This run uses the IHP SG13G2 PDK with a modified .lib file. The gates' delay, capacitance and power values were changed, so the results differ from those of the original IHP SG13G2. The other PDK files (.lef, .gds, wire RC) are unchanged.

## config.mk

```make
export PLATFORM = ihp-sg13g2
export DESIGN_NAME = fsm_trans_monitor
export DESIGN_NICKNAME = d
export VERILOG_FILES = /design/src/rtl/fsm_trans_monitor.sv
export SDC_FILE = /design/constraint.sdc
export NUM_CORES = 1
export LEC_CHECK = 0
export BUFFER_PORTS_ARGS = -buffer_cell sg13g2_buf_2
export CAP_MARGIN = 15
export CORE_ASPECT_RATIO = 0.6
export CORE_MARGIN = 20
export CORE_UTILIZATION = 45
export CTS_CLUSTER_DIAMETER = 60
export DETAILED_ROUTE_END_ITERATION = 10
export LIB_FILES = /design/modified/sg13g2_stdcell_typ_1p20V_25C.lib
export PLACE_DENSITY = 0.78
export SLEW_MARGIN = 30
export SYNTH_ARGS = -nofsm -noshare
export SYNTH_HDL_FRONTEND = slang
export SYNTH_SLANG_ARGS = --single-unit
```

## constraint.sdc

```tcl
create_clock -name clock -period 2.2 [get_ports clock]
set_clock_uncertainty 0.15 [all_clocks]
set_input_delay 0.44 -clock clock [delete_from_list [all_inputs] [get_ports clock]]
set_output_delay 0.44 -clock clock [all_outputs]
set_load 0.02 [all_outputs]
```

## src/rtl/fsm_trans_monitor.sv

```systemverilog
// Passive transition-coverage monitor for a small encoded FSM: records legal transitions seen,
// flags and counts illegal ones. Define FSM_MON_HIST_EN to add the last_trans history port.
module fsm_trans_monitor #(
    parameter int                              STATE_W     = 2,
    parameter int                              CNT_W       = 8,
    parameter logic [(1<<(2*STATE_W))-1:0]     LEGAL       = 16'h1842,
    parameter bit                              IGNORE_SELF = 1'b1
) (
    input  logic                               clock,
    input  logic                               reset_n,
    input  logic                               start,
    input  logic                               stop,
    input  logic                               clear,
    input  logic                               valid,
    input  logic [STATE_W-1:0]                 cur_state,
    input  logic [STATE_W-1:0]                 nxt_state,
    output logic [(1<<(2*STATE_W))-1:0]        hit,
    output logic                               illegal,
    output logic [CNT_W-1:0]                   illegal_cnt,
    output logic [CNT_W-1:0]                   trans_cnt,
    output logic                               all_hit,
    output logic                               busy
`ifdef FSM_MON_HIST_EN
    ,
    output logic [4*2*STATE_W-1:0]             last_trans
`endif
);

    localparam logic [CNT_W-1:0] CNT_MAX = {CNT_W{1'b1}};

    typedef enum logic [1:0] {
        IDLE = 2'd0,
        RUN  = 2'd1,
        HOLD = 2'd2
    } state_t;

    state_t               state;
    state_t               state_nxt;
    logic [2*STATE_W-1:0] idx;
    logic                 is_self;
    logic                 rec;

    // NOTE: sequential state is updated with non-blocking assignments so every
    // register samples the pre-edge values, independent of block ordering.
    always_ff @(posedge clock or negedge reset_n) begin
        if (!reset_n) state <= IDLE;
        else          state <= state_nxt;
    end

    // NOTE: state_nxt gets its default before the case so no path leaves it
    // unassigned, which would otherwise infer a latch.
    always_comb begin
        state_nxt = state;
        if (clear) begin
            state_nxt = IDLE;
        end else begin
            case (state)
                IDLE:    if (start) state_nxt = RUN;
                RUN:     if (stop)  state_nxt = HOLD;
                HOLD:    if (start) state_nxt = RUN;
                default:            state_nxt = IDLE;
            endcase
        end
    end

    assign idx     = {cur_state, nxt_state};
    assign is_self = IGNORE_SELF && (cur_state == nxt_state);
    // A sample in the stop cycle still counts (state is RUN); clear discards it.
    assign rec     = (state == RUN) && valid && !clear && !is_self;

    // NOTE: every result register has an async reset; they are few and flat,
    // so there is no memory here that would argue for leaving them unreset.
    always_ff @(posedge clock or negedge reset_n) begin
        if (!reset_n) begin
            hit         <= '0;
            illegal     <= 1'b0;
            illegal_cnt <= '0;
            trans_cnt   <= '0;
        end else if (clear) begin
            hit         <= '0;
            illegal     <= 1'b0;
            illegal_cnt <= '0;
            trans_cnt   <= '0;
        end else if (rec) begin
            if (LEGAL[idx]) begin
                hit[idx] <= 1'b1;
                if (trans_cnt != CNT_MAX) trans_cnt <= trans_cnt + CNT_W'(1);
            end else begin
                illegal <= 1'b1;
                if (illegal_cnt != CNT_MAX) illegal_cnt <= illegal_cnt + CNT_W'(1);
            end
        end
    end

`ifdef FSM_MON_HIST_EN
    always_ff @(posedge clock or negedge reset_n) begin
        if (!reset_n)    last_trans <= '0;
        else if (clear)  last_trans <= '0;
        else if (rec)    last_trans <= {last_trans[3*2*STATE_W-1:0], idx};
    end
`endif

    // With LEGAL all-zero this reduces to 1, which is the intended behaviour.
    assign all_hit = ((hit & LEGAL) == LEGAL);
    assign busy    = (state == RUN);

endmodule

```

## ihp-sg13g2_excerpts/config.mk

```make
# Some lines of ihp-sg13g2/config.mk
# The design's config.mk overrides what is set with ?=.
export DONT_USE_CELLS += \
sg13g2_lgcp_1 \
sg13g2_sighold \
sg13g2_slgcp_1 \
sg13g2_dfrbp_2
export CORE_MARGIN ?= 17.5
export PLACE_DENSITY ?= 0.65
export MIN_ROUTING_LAYER    ?= Metal2
export MAX_ROUTING_LAYER    ?= Metal5
```

## ihp-sg13g2_excerpts/tech.lef

```lef
# Some lines of ihp-sg13g2/lef/sg13g2_tech.lef
LAYER Metal1
  TYPE ROUTING ;
  DIRECTION HORIZONTAL ;
  PITCH 0.42 ;
  WIDTH 0.16 ;
END Metal1
LAYER Metal2
  TYPE ROUTING ;
  DIRECTION VERTICAL ;
  PITCH 0.48 ;
  WIDTH 0.20 ;
END Metal2
LAYER Metal3
  TYPE ROUTING ;
  DIRECTION HORIZONTAL ;
  PITCH 0.42 ;
  WIDTH 0.20 ;
END Metal3
LAYER Metal4
  TYPE ROUTING ;
  DIRECTION VERTICAL ;
  PITCH 0.48 ;
  WIDTH 0.20 ;
END Metal4
LAYER Metal5
  TYPE ROUTING ;
  DIRECTION HORIZONTAL ;
  PITCH 0.42 ;
  WIDTH 0.20 ;
END Metal5
# Some lines of ihp-sg13g2/lef/sg13g2_stdcell.lef
SITE CoreSite
  CLASS CORE ;
  SIZE 0.48 BY 3.78 ;
END CoreSite
```

## ihp-sg13g2_excerpts/setRC.tcl

```tcl
# Some lines of ihp-sg13g2/setRC.tcl
# kohm/um and pF/um, for estimates until the routed wires are extracted.
set_layer_rc -layer Metal2 -resistance 2.53519E-03 -capacitance 1.69121E-04
set_layer_rc -layer Metal3 -resistance 1.54329E-03 -capacitance 1.82832E-04
set_layer_rc -layer Metal4 -resistance 6.31424E-04 -capacitance 1.66454E-04
set_layer_rc -layer Metal5 -resistance 6.84051E-04 -capacitance 8.57431E-05
set_wire_rc -signal -resistance 2.07259E-03 -capacitance 1.73072E-04
set_wire_rc -clock -resistance 2.48603E-03 -capacitance 1.44812E-04
```

## ihp-sg13g2_excerpts/modified/cells.lib

```liberty
/* modified .lib: these are not the original PDK's values */
/* Excerpt of the modified library that the flow read. Cells: for some kinds of gate, the type with
   the most total area after synthesis of the first run. Some cells of the worst setup path after
   synthesis of the first run are included. Some of that path's arcs have their delay table, with
   only the index points near the path's slews and loads. Of an arc's conditions, only those that
   set its delay on the path are kept. The other tables are samples, cut to their first index
   points. Everything else is left out. */
/* /design/modified/sg13g2_stdcell_typ_1p20V_25C.lib (modified) */
library (sg13g2_stdcell_typ_1p20V_25C) {
  delay_model : table_lookup;
  capacitive_load_unit (1,pf);
  leakage_power_unit : "1pW";
  time_unit : "1ns";
  voltage_unit : "1V";
  nom_voltage : 1.2;
  power_lut_template (POWER_7x7ds1) {
    variable_1 : input_transition_time;
    variable_2 : total_output_net_capacitance;
  }
  lu_table_template (TIMING_DELAY_7x7ds1) {
    variable_1 : input_net_transition;
    variable_2 : total_output_net_capacitance;
  }
  power_lut_template (passive_POWER_7x1ds1) {
    variable_1 : input_transition_time;
  }
  cell (sg13g2_a21oi_1) {
    area : 9.072;
    cell_leakage_power : 239.257;
    pin (Y) {
      direction : "output";
      function : "!((A1*A2)+B1)";
      max_capacitance : 0.3;
      timing () {
        related_pin : "A1";
        timing_sense : negative_unate;
        timing_type : combinational;
        cell_rise (TIMING_DELAY_7x7ds1) {
          index_1 ("0.0186, 0.0966, 0.174");
          index_2 ("0.001, 0.0234, 0.039");
          values ( \
            "0.041281, 0.157259, 0.236488", \
            "0.0639301, 0.185823, 0.265425", \
            "0.0763282, 0.209838, 0.290453" \
          );
        }
      }
    }
    pin (A1) {
      direction : "input";
      capacitance : 0.00301392;
    }
    pin (A2) {
      direction : "input";
      capacitance : 0.00304949;
    }
    pin (B1) {
      direction : "input";
      capacitance : 0.00287829;
    }
  }
  cell (sg13g2_and2_1) {
    area : 9.072;
    cell_leakage_power : 166.508;
    pin (X) {
      direction : "output";
      function : "(A*B)";
      max_capacitance : 0.3;
      timing () {
        related_pin : "A";
        timing_sense : positive_unate;
        timing_type : combinational;
        cell_rise (TIMING_DELAY_7x7ds1) {
          index_1 ("0.0186, 0.0966, 0.174");
          index_2 ("0.001, 0.0234");
          values ( \
            "0.0649715, 0.13238", \
            "0.0965175, 0.16488", \
            "0.117219, 0.186391" \
          );
        }
      }
    }
    pin (A) {
      direction : "input";
      capacitance : 0.00233916;
    }
    pin (B) {
      direction : "input";
      capacitance : 0.00233323;
    }
  }
  cell (sg13g2_buf_1) {
    area : 7.2576;
    cell_leakage_power : 120.246;
    pin (X) {
      direction : "output";
      function : "A";
      max_capacitance : 0.3;
      timing () {
        related_pin : "A";
        timing_sense : positive_unate;
        timing_type : combinational;
        cell_rise (TIMING_DELAY_7x7ds1) {
          index_1 ("0.0186, 0.0966");
          index_2 ("0.001, 0.0234");
          values ( \
            "0.0372757, 0.0864863", \
            "0.0622307, 0.111921" \
          );
        }
      }
    }
    pin (A) {
      direction : "input";
      capacitance : 0.00282924;
    }
  }
  cell (sg13g2_dfrbpq_1) {
    area : 48.9888;
    cell_leakage_power : 689.197;
    pin (Q) {
      direction : "output";
      function : "IQ";
      max_capacitance : 0.3;
      timing () {
        related_pin : "CLK";
        timing_sense : non_unate;
        timing_type : rising_edge;
        cell_rise (TIMING_DELAY_7x7ds1) {
          index_1 ("0.0186, 0.0966");
          index_2 ("0.001, 0.0234");
          values ( \
            "0.162564, 0.230418", \
            "0.201638, 0.27009" \
          );
        }
      }
    }
    pin (CLK) {
      direction : "input";
      capacitance : 0.00271429;
      internal_power () {
        rise_power (passive_POWER_7x1ds1) {
          index_1 ("0.0186, 0.0966, 0.174");
          values ( \
            "0.0079537, 0.00767556, 0.00769457" \
          );
        }
      }
    }
    pin (D) {
      direction : "input";
      capacitance : 0.00139123;
    }
    pin (RESET_B) {
      direction : "input";
      capacitance : 0.00498493;
    }
    ff (IQ,IQN) {
      clear : "RESET_B'";
      clocked_on : "CLK";
      next_state : "D";
    }
  }
  cell (sg13g2_inv_1) {
    area : 5.4432;
    cell_leakage_power : 105.215;
    pin (Y) {
      direction : "output";
      function : "!(A)";
      max_capacitance : 0.3;
      timing () {
        related_pin : "A";
        timing_sense : negative_unate;
        timing_type : combinational;
        cell_rise (TIMING_DELAY_7x7ds1) {
          index_1 ("0.0186, 0.0966, 0.174");
          index_2 ("0.001, 0.0234, 0.039");
          values ( \
            "0.0133671, 0.055183, 0.0832891", \
            "0.0258917, 0.0827964, 0.112022", \
            "0.0321485, 0.10467, 0.137304" \
          );
        }
      }
    }
    pin (A) {
      direction : "input";
      capacitance : 0.0029248;
    }
  }
  cell (sg13g2_mux2_1) {
    area : 18.144;
    cell_leakage_power : 349.801;
    pin (X) {
      direction : "output";
      function : "(!S*A0)+(S*A1)";
      max_capacitance : 0.3;
      timing () {
        related_pin : "S";
        timing_sense : negative_unate;
        timing_type : combinational;
        when : "(A0 * !A1)";
        cell_fall (TIMING_DELAY_7x7ds1) {
          index_1 ("0.0966, 0.174, 0.3294");
          index_2 ("0.001, 0.0234, 0.039");
          values ( \
            "0.163392, 0.226097, 0.260534", \
            "0.183603, 0.246195, 0.280773", \
            "0.212593, 0.275275, 0.309758" \
          );
        }
      }
      internal_power () {
        related_pin : "S";
        rise_power (POWER_7x7ds1) {
          index_1 ("0.0186, 0.0966");
          index_2 ("0.001, 0.0234");
          values ( \
            "0.00744295, 0.00775504", \
            "0.00736805, 0.00766432" \
          );
        }
      }
    }
    pin (A0) {
      direction : "input";
      capacitance : 0.00369813;
    }
    pin (A1) {
      direction : "input";
      capacitance : 0.00383653;
    }
    pin (S) {
      direction : "input";
      capacitance : 0.00671691;
    }
  }
  cell (sg13g2_nand4_1) {
    area : 10.8864;
    cell_leakage_power : 134.611;
    pin (Y) {
      direction : "output";
      function : "!(A*B*C*D)";
      max_capacitance : 0.3;
      timing () {
        related_pin : "A";
        timing_sense : negative_unate;
        timing_type : combinational;
        cell_rise (TIMING_DELAY_7x7ds1) {
          index_1 ("0.0186, 0.0966, 0.174");
          index_2 ("0.001, 0.0234, 0.039");
          values ( \
            "0.0253466, 0.0843997, 0.12461", \
            "0.0488485, 0.124618, 0.166042", \
            "0.0605166, 0.15669, 0.202734" \
          );
        }
      }
    }
    pin (A) {
      direction : "input";
      capacitance : 0.00353137;
    }
    pin (B) {
      direction : "input";
      capacitance : 0.00370272;
    }
    pin (C) {
      direction : "input";
      capacitance : 0.00372576;
    }
    pin (D) {
      direction : "input";
      capacitance : 0.00368919;
    }
  }
  cell (sg13g2_nor2b_1) {
    area : 9.072;
    cell_leakage_power : 218.833;
    pin (Y) {
      direction : "output";
      function : "!(A+!B_N)";
      max_capacitance : 0.3;
      internal_power () {
        related_pin : "B_N";
        rise_power (POWER_7x7ds1) {
          index_1 ("0.0186, 0.0966, 0.174");
          index_2 ("0.001, 0.0234, 0.039");
          values ( \
            "0.00497706, 0.00516785, 0.00515422", \
            "0.00486341, 0.00510762, 0.00521449", \
            "0.00482537, 0.00504968, 0.00505746" \
          );
        }
      }
    }
    pin (A) {
      direction : "input";
      capacitance : 0.00274807;
    }
    pin (B_N) {
      direction : "input";
      capacitance : 0.00212997;
    }
  }
  cell (sg13g2_nor4_1) {
    area : 10.8864;
    pin (Y) {
      direction : "output";
      function : "!(A+B+C+D)";
      max_capacitance : 0.3;
      timing () {
        related_pin : "B";
        timing_sense : negative_unate;
        timing_type : combinational;
        cell_rise (TIMING_DELAY_7x7ds1) {
          index_1 ("0.0186, 0.0966, 0.174");
          index_2 ("0.001, 0.0234, 0.039");
          values ( \
            "0.0898881, 0.306031, 0.454457", \
            "0.110188, 0.327327, 0.476238", \
            "0.123764, 0.34434, 0.493563" \
          );
        }
      }
    }
    pin (A) {
      direction : "input";
      capacitance : 0.00280754;
    }
    pin (B) {
      direction : "input";
      capacitance : 0.00282282;
    }
    pin (C) {
      direction : "input";
      capacitance : 0.00279399;
    }
    pin (D) {
      direction : "input";
      capacitance : 0.00266263;
    }
  }
  cell (sg13g2_o21ai_1) {
    area : 9.072;
    cell_leakage_power : 157.034;
    pin (Y) {
      direction : "output";
      function : "!((A1+A2)*B1)";
      max_capacitance : 0.3;
      timing () {
        related_pin : "A1";
        timing_sense : negative_unate;
        timing_type : combinational;
        cell_rise (TIMING_DELAY_7x7ds1) {
          index_1 ("0.0186, 0.0966");
          index_2 ("0.001, 0.0234, 0.039");
          values ( \
            "0.05481, 0.183374, 0.271407", \
            "0.0781856, 0.209946, 0.298211" \
          );
        }
      }
    }
    pin (A1) {
      direction : "input";
      capacitance : 0.00448416;
    }
    pin (A2) {
      direction : "input";
      capacitance : 0.004443;
    }
    pin (B1) {
      direction : "input";
      capacitance : 0.00426881;
    }
  }
  cell (sg13g2_or4_2) {
    area : 16.3296;
    cell_leakage_power : 311.256;
    pin (X) {
      direction : "output";
      function : "(A+B+C+D)";
      max_capacitance : 0.6;
      timing () {
        related_pin : "A";
        timing_sense : positive_unate;
        timing_type : combinational;
        cell_rise (TIMING_DELAY_7x7ds1) {
          index_1 ("0.0186, 0.0966, 0.174");
          index_2 ("0.001, 0.0468, 0.078");
          values ( \
            "0.0683891, 0.134937, 0.17397", \
            "0.108327, 0.175094, 0.214095", \
            "0.137401, 0.205753, 0.244501" \
          );
        }
      }
    }
    pin (A) {
      direction : "input";
      capacitance : 0.00295311;
    }
    pin (B) {
      direction : "input";
      capacitance : 0.0028694;
    }
    pin (C) {
      direction : "input";
      capacitance : 0.00283302;
    }
    pin (D) {
      direction : "input";
      capacitance : 0.00273477;
    }
  }
  cell (sg13g2_xnor2_1) {
    area : 14.5152;
    cell_leakage_power : 257.092;
    pin (Y) {
      direction : "output";
      function : "!(A^B)";
      max_capacitance : 0.3;
      timing () {
        related_pin : "A";
        timing_sense : non_unate;
        timing_type : combinational;
        cell_rise (TIMING_DELAY_7x7ds1) {
          index_1 ("0.0186, 0.0966, 0.174");
          index_2 ("0.001, 0.0234");
          values ( \
            "0.0538521, 0.184551", \
            "0.0811184, 0.216397", \
            "0.0980567, 0.243903" \
          );
        }
      }
    }
    pin (A) {
      direction : "input";
      capacitance : 0.0062964;
    }
    pin (B) {
      direction : "input";
      capacitance : 0.00569891;
    }
  }
  cell (sg13g2_xor2_1) {
    area : 14.5152;
    pin (X) {
      direction : "output";
      function : "(A^B)";
      max_capacitance : 0.3;
      timing () {
        related_pin : "A";
        timing_sense : non_unate;
        timing_type : combinational;
        cell_fall (TIMING_DELAY_7x7ds1) {
          index_1 ("0.0966, 0.174, 0.3294");
          index_2 ("0.0234, 0.039");
          values ( \
            "0.174597, 0.238464", \
            "0.206582, 0.273057", \
            "0.259384, 0.333553" \
          );
        }
      }
    }
    pin (A) {
      direction : "input";
      capacitance : 0.0064347;
    }
    pin (B) {
      direction : "input";
      capacitance : 0.00575188;
    }
  }
}
```

# results with the modified .lib
# --- Word-level counts from Yosys, hierarchy flattened ---
# Memory sizes are Yosys's and may differ from the RTL's.
# Index checks and enable logic that the tools add are counted.
totals:
  memories: 1
  rom_bits: 16
  input_bits: 10
  ff_bits: 35
  out_inout_bits: 35
  elab_cells: 58
mem_list:
  columns: ["name", "depth", "width", "rd", "rd_clocked_by_memory_dff", "wr", "line", "text"]
  rows:
  - ["(no name shown)", 16, 1, 1, 0, 0, "85", "if (LEGAL[idx]) begin"]
op_classes:
  mux: 21
  n_bitwise: 1
  n_lt_le_gt_ge: 2
  add_sub_neg: 2
  eq_ne: 9
  reduce_logical: 17
ops:
  columns: ["op", "count"]
  rows:
  - ["$mux W8", 8]
  - ["$mux W16", 3]
  - ["$add A8 B1 Y8 const B", 2]
  - ["$ne A8 B8 Y1 const B", 2]
  - ["$or A16 B16 Y16", 1]
  - ["$reduce_bool A2 Y1", 4]
  - ["$mux W2", 3]
  - ["$reduce_and A2 Y1", 3]
  - ["$reduce_and A3 Y1", 2]
  - ["$lt A4 B5 Y1 const B", 1]
  - ["$mux W1", 5]
  - ["$demux W1 S4", 1]
  - ["$eq A4 B4 Y1 const B", 1]
  - ["$ge A4 B1 Y1 const B", 1]
  - ["$logic_and A1 B1 Y1", 4]
  - ["$pmux W2 S2", 1]
  - ["$ne A3 B1 Y1 const B", 1]
  - ["$ne A3 B3 Y1 const B", 1]
  - ["$eq A2 B1 Y1 const B", 1]
  - ["$eq A2 B2 Y1", 1]
  - ["$eq A2 B2 Y1 const B", 1]
  - ["$logic_not A1 Y1", 2]
  - ["$logic_not A2 Y1", 1]
  - ["$ne A2 B2 Y1 const B", 1]
  - ["$reduce_or A2 Y1", 1]

# --- Logic depth before layout (Yosys ltp) ---
# Gate-level depths: netlist of the first run.
logic_depth:
  word_depth: 8
  ltp_mapped: 5

# --- Least setup slack after synthesis of the first run ---
# No wires, ideal clock.
synth_path:
  path_kind: "input-to-reg"
  startpoint: "in nxt_state[1]"
  endpoint: "reg illegal_cnt[6]"
  required_ns: 1.924
  path_slack_ns: 0.756
  n_path_buf: 0
  stages: 4
  t_arrival_ns: 1.168
  cell_sequence: "xnor2_1 -> xor2_1 -> nor4_1 -> mux2_1"
synth_between:
  elab_chain_cells: 5
  word_cells_on_any_way: 8
  classes_between: "eq/ne: 2; mux: 1; reduce/logical: 4; memory: 1"
synth_lines:
  columns: ["element", "line", "text"]
  rows:
  - ["start, declared", "16", "input logic [STATE_W-1:0] nxt_state,"]
  - ["branches (longest 4 deep; another with $mem_v2 Z16 W1)", null, null]
  - ["$reduce_and A3 Y1 (no source line) *", null, null]
  - ["end signal, assigned", "90", "if (illegal_cnt != CNT_MAX) illegal_cnt <= illegal_cnt + CNT_W'(1);"]
  - ["end, declared", "19", "output logic [CNT_W-1:0] illegal_cnt,"]
# Mark *: on every way between the ends. The select of a mux whose other input is x is not followed.
# A chain may end at the register's enable or synchronous reset.

# --- Worst setup path after layout of the first run ---
layout_path:
  startpoint: "in nxt_state[1]"
  endpoint: "reg illegal_cnt[5]"
# Same word-level chain as after synthesis.

# --- The excerpt's cells in the synthesized netlist of the first run ---
synth_cells_by_type:
  columns: ["cell", "count", "total_area_um2"]
  rows:
  - ["dfrbpq_1", 35, 1714.6]
  - ["nor2b_1", 20, 181.4]
  - ["mux2_1", 8, 145.2]
  - ["nand4_1", 8, 87.1]
  - ["a21oi_1", 9, 81.6]
  - ["inv_1", 15, 81.6]
  - ["nor4_1", 7, 76.2]
  - ["o21ai_1", 7, 63.5]
  - ["xnor2_1", 3, 43.5]
  - ["and2_1", 4, 36.3]
  - ["buf_1", 5, 36.3]
  - ["or4_2", 1, 16.3]
  - ["xor2_1", 1, 14.5]
  - ["types not in the excerpt (17)", 51, 500.8]
  - ["all cells", 174, 3079.0]

# --- Slew, load and delay along the worst setup path after synthesis of the first run ---
# No wires, ideal clock.
synth_path_start:
  path_kind: "input-to-reg"
  port_arrival_ns: 0.4400
synth_arcs:
  columns: ["cell", "pins", "edge_in_out", "in_slew_ns", "load_cap_pF", "arc_delay_ns", "out_arrival_ns"]
  rows:
  - ["xnor2_1", "A to Y", "fall to rise", 0.0000, 0.0196, 0.1550, 0.5950]
  - ["xor2_1", "A to X", "rise to fall", 0.1868, 0.0238, 0.2126, 0.8076]
  - ["nor4_1", "B to Y", "fall to rise", 0.1677, 0.0068, 0.1795, 0.9871]
  - ["mux2_1", "S to X", "rise to fall", 0.1581, 0.0014, 0.1806, 1.1676]
synth_capture:
  t_arrival_ns: 1.1676
  required_ns: 1.9238
  path_slack_ns: 0.7561

# results with the modified .lib
==> results of run 1 <==
-- worst paths after layout --
path / startpoint / to / slack (ns) / cells past startpoint
worst min-delay path: hit[0] / hit[0] / 0.12 / 1
worst max-delay path: nxt_state[1] / illegal_cnt[5] / 0.76 / 5
min in group asynchronous: reset_n / hit[13] / 0.31 / 1
worst min register to register: hit[0] / hit[0] / 0.12 / 1
max in group asynchronous: reset_n / hit[9] / 1.13 / 4
worst max register to register: trans_cnt[0] / trans_cnt[6] / 0.96 / 4
-- logic make-up (layout without fill, tap and decap cells) --
| logic type | count (synthesis) | after routing | synth area share [%] |
|---|---|---|---|
| xor gates and xnor gates | 4 | 4 | 1.89 |
| AOI/OAI and AO/OA | 18 | 18 | 5.60 |
| and+or+nand+nor | 87 | 87 | 26.9 |
| muxes | 9 | 9 | 5.36 |
| DFF | 35 | 35 | 55.7 |
| buffers and inverters | 21 | 87 | 4.60 |
-- state kept, by name, summed over array words and instances, names as in the netlist --
signal / cells
state: 2
illegal: 1
illegal_cnt: 8
hit: 16
trans_cnt: 8
-- through the flow --
stage	worst slack, ns	hold slack (ns)	std cells	power, W
after floorplan	0.756	0.144	174	0.000667
after global placement	0.627	0.110	226	0.000692
after detailed placement	0.593	0.113	226	0.000694
after CTS	0.778	0.122	240	0.00100
after global routing	0.670	0.128	240	0.00103
final	0.755	0.119	240	0.000992
-- power groups by stage --
stage / combinational [W] / sequential, W / clock [W]
finish: 0.0000614 / 0.000627 / 0.000304
global placement: 0.0000602 / 0.000632 / 0
CTS: 0.0000619 / 0.000627 / 0.000312
floorplan: 0.0000336 / 0.000633 / 0
detailed placement: 0.0000613 / 0.000632 / 0
global route: 0.0000683 / 0.000627 / 0.000337
-- per-layer routing --
metal / global-route usage [%] / up-vias / wire length, um
Metal1: - / 756 / -
Metal3: 10.0 / 14 / 2970
Metal4: 0 / 2 / 33
Metal5: 0 / - / 7
Metal2: 12.7 / 649 / 2890
-- cell usage after synthesis (all sizes together) --
cell	instances	share of area [%]
buf	6	1.9
and4	2	0.94
and2	4	1.2
nor3	6	1.8
nand3	6	1.8
and3	2	0.82
nor4	8	3.2
or3	1	0.41
nor2b	20	5.9
inv	15	2.7
nand4	8	2.8
dfrbpq	35	56
or4	1	0.53
a21o	1	0.41
a21oi	9	2.7
or2	1	0.29
a221oi	1	0.47
nor2	14	3.4
nand3b	1	0.41
mux2	9	5.4
nand2b	3	1.1
xnor2	3	1.4
xor2	1	0.47
o21ai	7	2.1
nand2	10	2.4
-- final cells by class --
class | instances | area share, %
sequential | 35 | 46.5
clock buffer | 14 | 4.53
multi-input combinational | 118 | 33.2
timing repair buffer | 58 | 13.6
inverter | 15 | 2.21
==> reports/qor.txt, run 1 <==
outcome: finished clean
aggregate global-route resource usage: 5.60%
Die Ht: 104 um
Sequential Power Share: 63.2%
initial core utilization: 47.8%
Power per Cell Area: 269 nW/um^2
fmax: 0.692 GHz
most common cell after layout, fill and taps aside: buf_2
Switching Share: 20.2%
Top delay family on crit path: XOR/XNOR gates
CP max-delay cell: xor2_1
Tapcells: 0
largest net degree at the start of global routing: 9
max-fanout violation count: 0
leakage: 262 nW
number of remaining DRC errors: 0
Multi-input gate area: 1220 sq um
Final Util: 57.2%
die area: 15300 sq um
critical setup path kind: in -> reg
layout cell share with drive strength beyond 1: 24.2%
site row count: 16
Clock power frac: 30.6%
CP cell instances: buf_2 > xnor2_1 > xor2_1 > nor4_1 > mux2_1
fin area: 3690 sq um
Hold WC Path Type: reg -> reg
CP bufs+invs: 1
GRT Residual Overflow: 0
RSZ-0062 raised after global routing: false
Hold-fix buffers, CTS: 0
Routed wire per std cell: 24.6 um
Die W: 147 um
routed vias: 1421
Post-DRT Antenna Nets: 0
Synth-to-Final Area Change: 19.7%
Routed Wire Length: 5.90 mm
htree depth: 3
Synth Cell Area: 3080 sq um
Root Buffer: buf_4
Final nets: 247
fillers: 360
Final Slew Violations: 0
1st-iter DRT viols: 84
crit end category: flip-flop
slew margin rel.: 87.6%
Worst setup SP type: primary input
vias in the first global route: 1505
clk sinks: 35
antenna violations before repair: 0
Peak VDD IR: 2960 uV
post-synth cell types: 30
TritonRoute pass-1 iters: 4
Core Area: 6440 sq um
Synth Instances: 174
Worst EP arrival: 1.34 ns
dpl cell area: 3520 sq um
post-CTS setup buffer count: 0
Reg clk slew, reported paths: 0.03 ns
critical path peak fanout: 7
Clock Latency Late Sink: 0.17 ns
setup tns final: 0 ns
Int Pwr: 0.000792 W
Vias per Instance: 5.92
# IOs: 45
Slew @ Worst Pin: 0.311 ns
minimum clock period: 1.44 ns
P_sw: 0.000200 W
register area share after synthesis: 55.7%
setup violators final: 0
PortBufs: 44
synth warn: 1
wire length of the first global-routing pass: 9.50 mm
gpl congestion: 0.505
synthesis-stage register bit count: 35
FF+latch area: 1710 sq um
TritonCTS clock tree: done
Final period util: 65.7%
final hold violation count: 0
WP data required: 2.10 ns
commonest cells after routing, fill and taps aside: buf_2, dfrbpq_1, nor2b_1
Post-CTS Resized: 0
total CTS buffers: 9
diode count: 0
Worst path max stage delay: 0.27 ns
dpl hpwl: 4.65 mm
clock buffer depth: 2
max-cap violation count: 0
part of the power in combinational logic: 6.2%
Post-Syn Nets: 184
Mean Syn Cell Area: 17.7 sq um
Power figures use the tool's default switching activity.
==> run 2: changes to the inputs <==
clock period = 1.4 ns   (was 2.2 ns; I/O delays follow)
# results with the modified .lib
==> run 2 against run 1 <==
Clock-buffer cell count stayed put. Combinational power is 64% higher. Sequential cell count stayed put. First-iteration DRC count is 1.2% lower. Core utilization is 0.59 points higher. Critical endpoint is now trans_cnt[6]. Largest cell class unchanged.
==> reports/qor.txt, run 2 (synthesized netlist as in run 1, its figures left out) <==
Core Area: 6440 sq um
Metal4 GRT Util: 0%
critical setup path kind: reg -> reg
antenna violations before repair: 0
Final nets: 252
Final period util: 88.1%
initial core utilization: 47.8%
Multi-input gate area: 1220 sq um
GRT Residual Overflow: 0
Largest regs: hit: 16 flops, illegal_cnt: 8 flops, trans_cnt: 8 flops
Hold WC Path Type: in -> reg
CP cell instances: nand4_1 > nor4_1 > a21o_1 > and3_1
# IOs: 45
Top delay family on crit path: simple AND/OR/NAND/NOR gates
PortBufs: 44
clock buffer depth: 2
Die Ht: 104 um
slew margin rel.: 88.7%
Global Route Metal2 Usage: 12.6%
max reg flops: 16
Die W: 147 um
wire length of the first global-routing pass: 9.38 mm
Routed Wire Length: 5.87 mm
crit end category: flip-flop
CP bufs+invs: 0
routed vias: 1373
aggregate global-route resource usage: 5.73%
diode count: 0
gpl congestion: 0.506
die area: 15300 sq um
Metal4 WL: 26 um
Metal3 Resource Use GR: 10.5%
CP max-delay cell: nand4_1
site row count: 16
grt peak-use layer: Metal2
commonest cells after routing, fill and taps aside: buf_2, dfrbpq_1, buf_1
Post-CTS Resized: 0
minimum clock period: 1.23 ns
leakage: 255 nW
setup tns final: 0 ns
Peak VDD IR: 5970 uV
setup violators final: 0
fmax: 0.810 GHz
Tapcells: 0
Reg clk slew, reported paths: 0.03 ns
dpl hpwl: 4.68 mm
clk sinks: 35
Power per Cell Area: 419 nW/um^2
max-cap violation count: 0
outcome: finished clean
Vias per Instance: 5.60
max-fanout violation count: 0
number of remaining DRC errors: 0
Worst setup SP type: flip-flop
Slew @ Worst Pin: 0.284 ns
TritonRoute pass-1 iters: 4
TritonCTS clock tree: done
Final Slew Violations: 0
Hold-fix buffers, CTS: 0
Worst EP arrival: 1.13 ns
1st-iter DRT viols: 83
FF+latch area: 1710 sq um
routed wl Metal3: 3.15 mm
Largest Register: hit
Post-DRT Antenna Nets: 0
layout cell share with drive strength beyond 1: 24.1%
final hold violation count: 0
Worst path max stage delay: 0.24 ns
total CTS buffers: 9
largest net degree at the start of global routing: 9
Routed wire per std cell: 24.0 um
critical path peak fanout: 4
vias in the first global route: 1455
hold slack: 0.0892 ns
WP data required: 1.30 ns
fillers: 367
most common cell after layout, fill and taps aside: buf_2
Synth-to-Final Area Change: 21.0%
Clock Latency Late Sink: 0.17 ns
RSZ-0062 raised after global routing: false
Root Buffer: buf_4
WL Metal2: 2.69 mm
htree depth: 3
post-CTS setup buffer count: 0
-- run 2: area by class of cell --
cell class                 instances  area share [%]
sequential                        35            46.0
multi-input combinational        118            32.8
timing repair buffer              63            14.5
clock buffer                      14            4.48
inverter                          15            2.19
-- run 2: report_power, final --
part	internal, W	switching [W]	total (W)
clock	0.000234	0.000241	0.000476
sequential	0.000981	0.00000429	0.000985
combinational	0.0000318	0.0000689	0.000101
-- run 2: metal layers --
metal   part of all wire (%)  up-vias
Metal4                  0.44        0
Metal1                     -      764
Metal5                     0        -
Metal3                    54        6
Metal2                    46      603
-- run 2: metrics by stage --
step | instances | utilization [%] | cell area [sq um] | setup WS (ns) | power (W)
finish | 245 | 57.8 | 3720 | 0.166 | 0.00156
CTS | 245 | 57.8 | 3720 | 0.182 | 0.00158
global placement | 231 | 55.2 | 3560 | 0.101 | 0.00109
global route | 245 | 57.8 | 3720 | 0.0993 | 0.00163
floorplan | 174 | - | 3080 | 0.116 | 0.00105
detailed placement | 231 | 55.2 | 3560 | 0.0881 | 0.00109
-- run 2: final timing paths --
check                              from              to  slack, ns  depth (start not counted)
max                        trans_cnt[0]    trans_cnt[6]       0.17                          4
min                               clear  illegal_cnt[7]       0.09                          2
max reg2reg                trans_cnt[0]    trans_cnt[6]       0.17                          4
min reg2reg                      hit[4]          hit[4]       0.12                          1
max in group asynchronous       reset_n    trans_cnt[6]       0.66                          3
min in group asynchronous       reset_n  illegal_cnt[0]       0.16                          1
-- run 2: worst register-to-register path, stage by stage, from the launching register on --
cell,delay (ns)
dfrbpq_1,0.23
nand4_1,0.24
nor4_1,0.24
a21o_1,0.14
and3_1,0.10
==> run 3: changes to the inputs <==
CORE_MARGIN = 17   (was 20)
SKIP_CTS_REPAIR_TIMING = 1   (was unset)
# results with the modified .lib
==> run 3 against run 2 <==
Hold slack gained 0.029 ns. Worst setup slack gained 0.024 ns. Register-to-register slack gained 0.02 ns. Critical endpoint is now trans_cnt[2]. First-iteration DRC count shrank 42%. Core utilization is essentially flat. Clock power is essentially flat. Non-clock buffer count shrank 2. Die area shrank 9.6%. Largest cell class unchanged. Fmax grew 2.0%.
==> reports/qor.txt, run 3 (synthesized netlist as in run 1, its figures left out) <==
most common cell after layout, fill and taps aside: buf_2
Top delay family on crit path: simple AND/OR/NAND/NOR gates
Power per Cell Area: 420 nW/um^2
Final nets: 250
R2R Path End: trans_cnt[2]
number of remaining DRC errors: 0
dpl hpwl: 4.54 mm
Reg2Reg Setup Slack: 0.19 ns
Tapcells: 0
CP max-delay cell: nand4_1
Worst Setup SP: trans_cnt[0]
Routed Wire Length: 5.77 mm
GRT Residual Overflow: 0
CP cell instances: nand4_1 > or3_1 > nand4_1 > mux2_1
commonest cells after routing, fill and taps aside: buf_2, dfrbpq_1, buf_1
largest net degree at the start of global routing: 9
wire length of the first global-routing pass: 9.09 mm
Peak VDD IR: 2800 uV
Worst setup SP type: flip-flop
TritonRoute pass-1 iters: 4
Setup crit end: trans_cnt[2]
fillers: 378
WP data required: 1.29 ns
Vias per Instance: 5.80
FF+latch area: 1710 sq um
Root Buffer: buf_4
gpl congestion: 0.520
RSZ-0062 raised after global routing: false
clk sinks: 35
htree depth: 3
Largest Register: hit
max-cap violation count: 0
CP bufs+invs: 0
Final period util: 86.4%
routed vias: 1410
Die Ht: 98.1 um
Reg clk slew, reported paths: 0.03 ns
Die W: 141 um
critical setup path kind: reg -> reg
setup tns final: 0 ns
TritonCTS clock tree: done
initial core utilization: 48.0%
Final Slew Violations: 0
max reg flops: 16
die area: 13800 sq um
layout cell share with drive strength beyond 1: 24.3%
Largest regs: hit: 16 flops, illegal_cnt: 8 flops, trans_cnt: 8 flops
PortBufs: 44
Core Area: 6420 sq um
clock buffer depth: 2
Worst path max stage delay: 0.24 ns
worst reg-to-reg path cell count: 4
crit end category: flip-flop
minimum clock period: 1.21 ns
site row count: 16
total CTS buffers: 9
Multi-input gate area: 1220 sq um
Routed wire per std cell: 23.7 um
reg2reg start: trans_cnt[0]
dpl cells: 229
Hold WC Path Type: reg -> reg
Clock Latency Late Sink: 0.17 ns
aggregate global-route resource usage: 6.10%
fmax: 0.826 GHz
Slew @ Worst Pin: 0.280 ns
vias in the first global route: 1510
setup violators final: 0
Post-DRT Antenna Nets: 0
# IOs: 45
max-fanout violation count: 0
leakage: 251 nW
final cell count without fillers: 243
outcome: finished clean
Worst EP arrival: 1.10 ns
1st-iter DRT viols: 48
critical path peak fanout: 5
Synth-to-Final Area Change: 20.5%
diode count: 0
slew margin rel.: 88.8%
antenna violations before repair: 0
final hold violation count: 0
stages on the worst setup path: 4
CP dominant cell by count: nand4_1
[run 3: cell types whose count changed in the layout (fill, tap and decap cells not counted)]
| cell | previous run | this run |
|---|---|---|
| buf_1 | 23 | 21 |
[run 3: area by class of cell]
cell class                 count  area share (%)
timing repair buffer          61            14.1
inverter                      15            2.20
multi-input combinational    118            33.0
clock buffer                  14            4.50
sequential                    35            46.2
[run 3: worst min-delay path by stage]
stage	from	end	slack, ns	depth (start not counted)
floorplan	state[1]	state[1]	0.14	4
global placement	hit[10]	hit[10]	0.11	1
detailed placement	hit[7]	hit[7]	0.11	1
CTS	stop	state[1]	0.11	3
global route	stop	state[1]	0.13	3
finish	hit[10]	hit[10]	0.12	1
[run 3: per-stage QoR]
stage	hold WS [ns]	instance area (sq um)	setup slack, ns	power [W]	utilization, %
after floorplan	0.144	3080	0.116	0.00105	-
after global placement	0.110	3540	0.103	0.00109	55.2
after detailed placement	0.113	3540	0.0725	0.00109	55.2
after CTS	0.114	3710	0.208	0.00157	57.8
after global routing	0.129	3710	0.107	0.00163	57.8
final	0.118	3710	0.190	0.00156	57.8
[run 3: worst register-to-register path, stage by stage (launching register included)]
cell and delay [ns]:
dfrbpq_1 0.23, nand4_1 0.25, or3_1 0.23, nand4_1 0.08, mux2_1 0.15
[run 3: power breakdown]
group / total, W / internal, W / switching (W)
Combinational: 0.000102 / 0.0000314 / 0.0000703
Clock: 0.000473 / 0.000235 / 0.000238
Sequential: 0.000985 / 0.000981 / 0.00000404
[run 3: per-layer routing]
metal	GRT usage (%)	vias up	wire [um]
Metal2	12.4	628	2560
Metal1	-	761	-
Metal4	0	0	95
Metal3	12.0	21	3110
Metal5	0	-	0
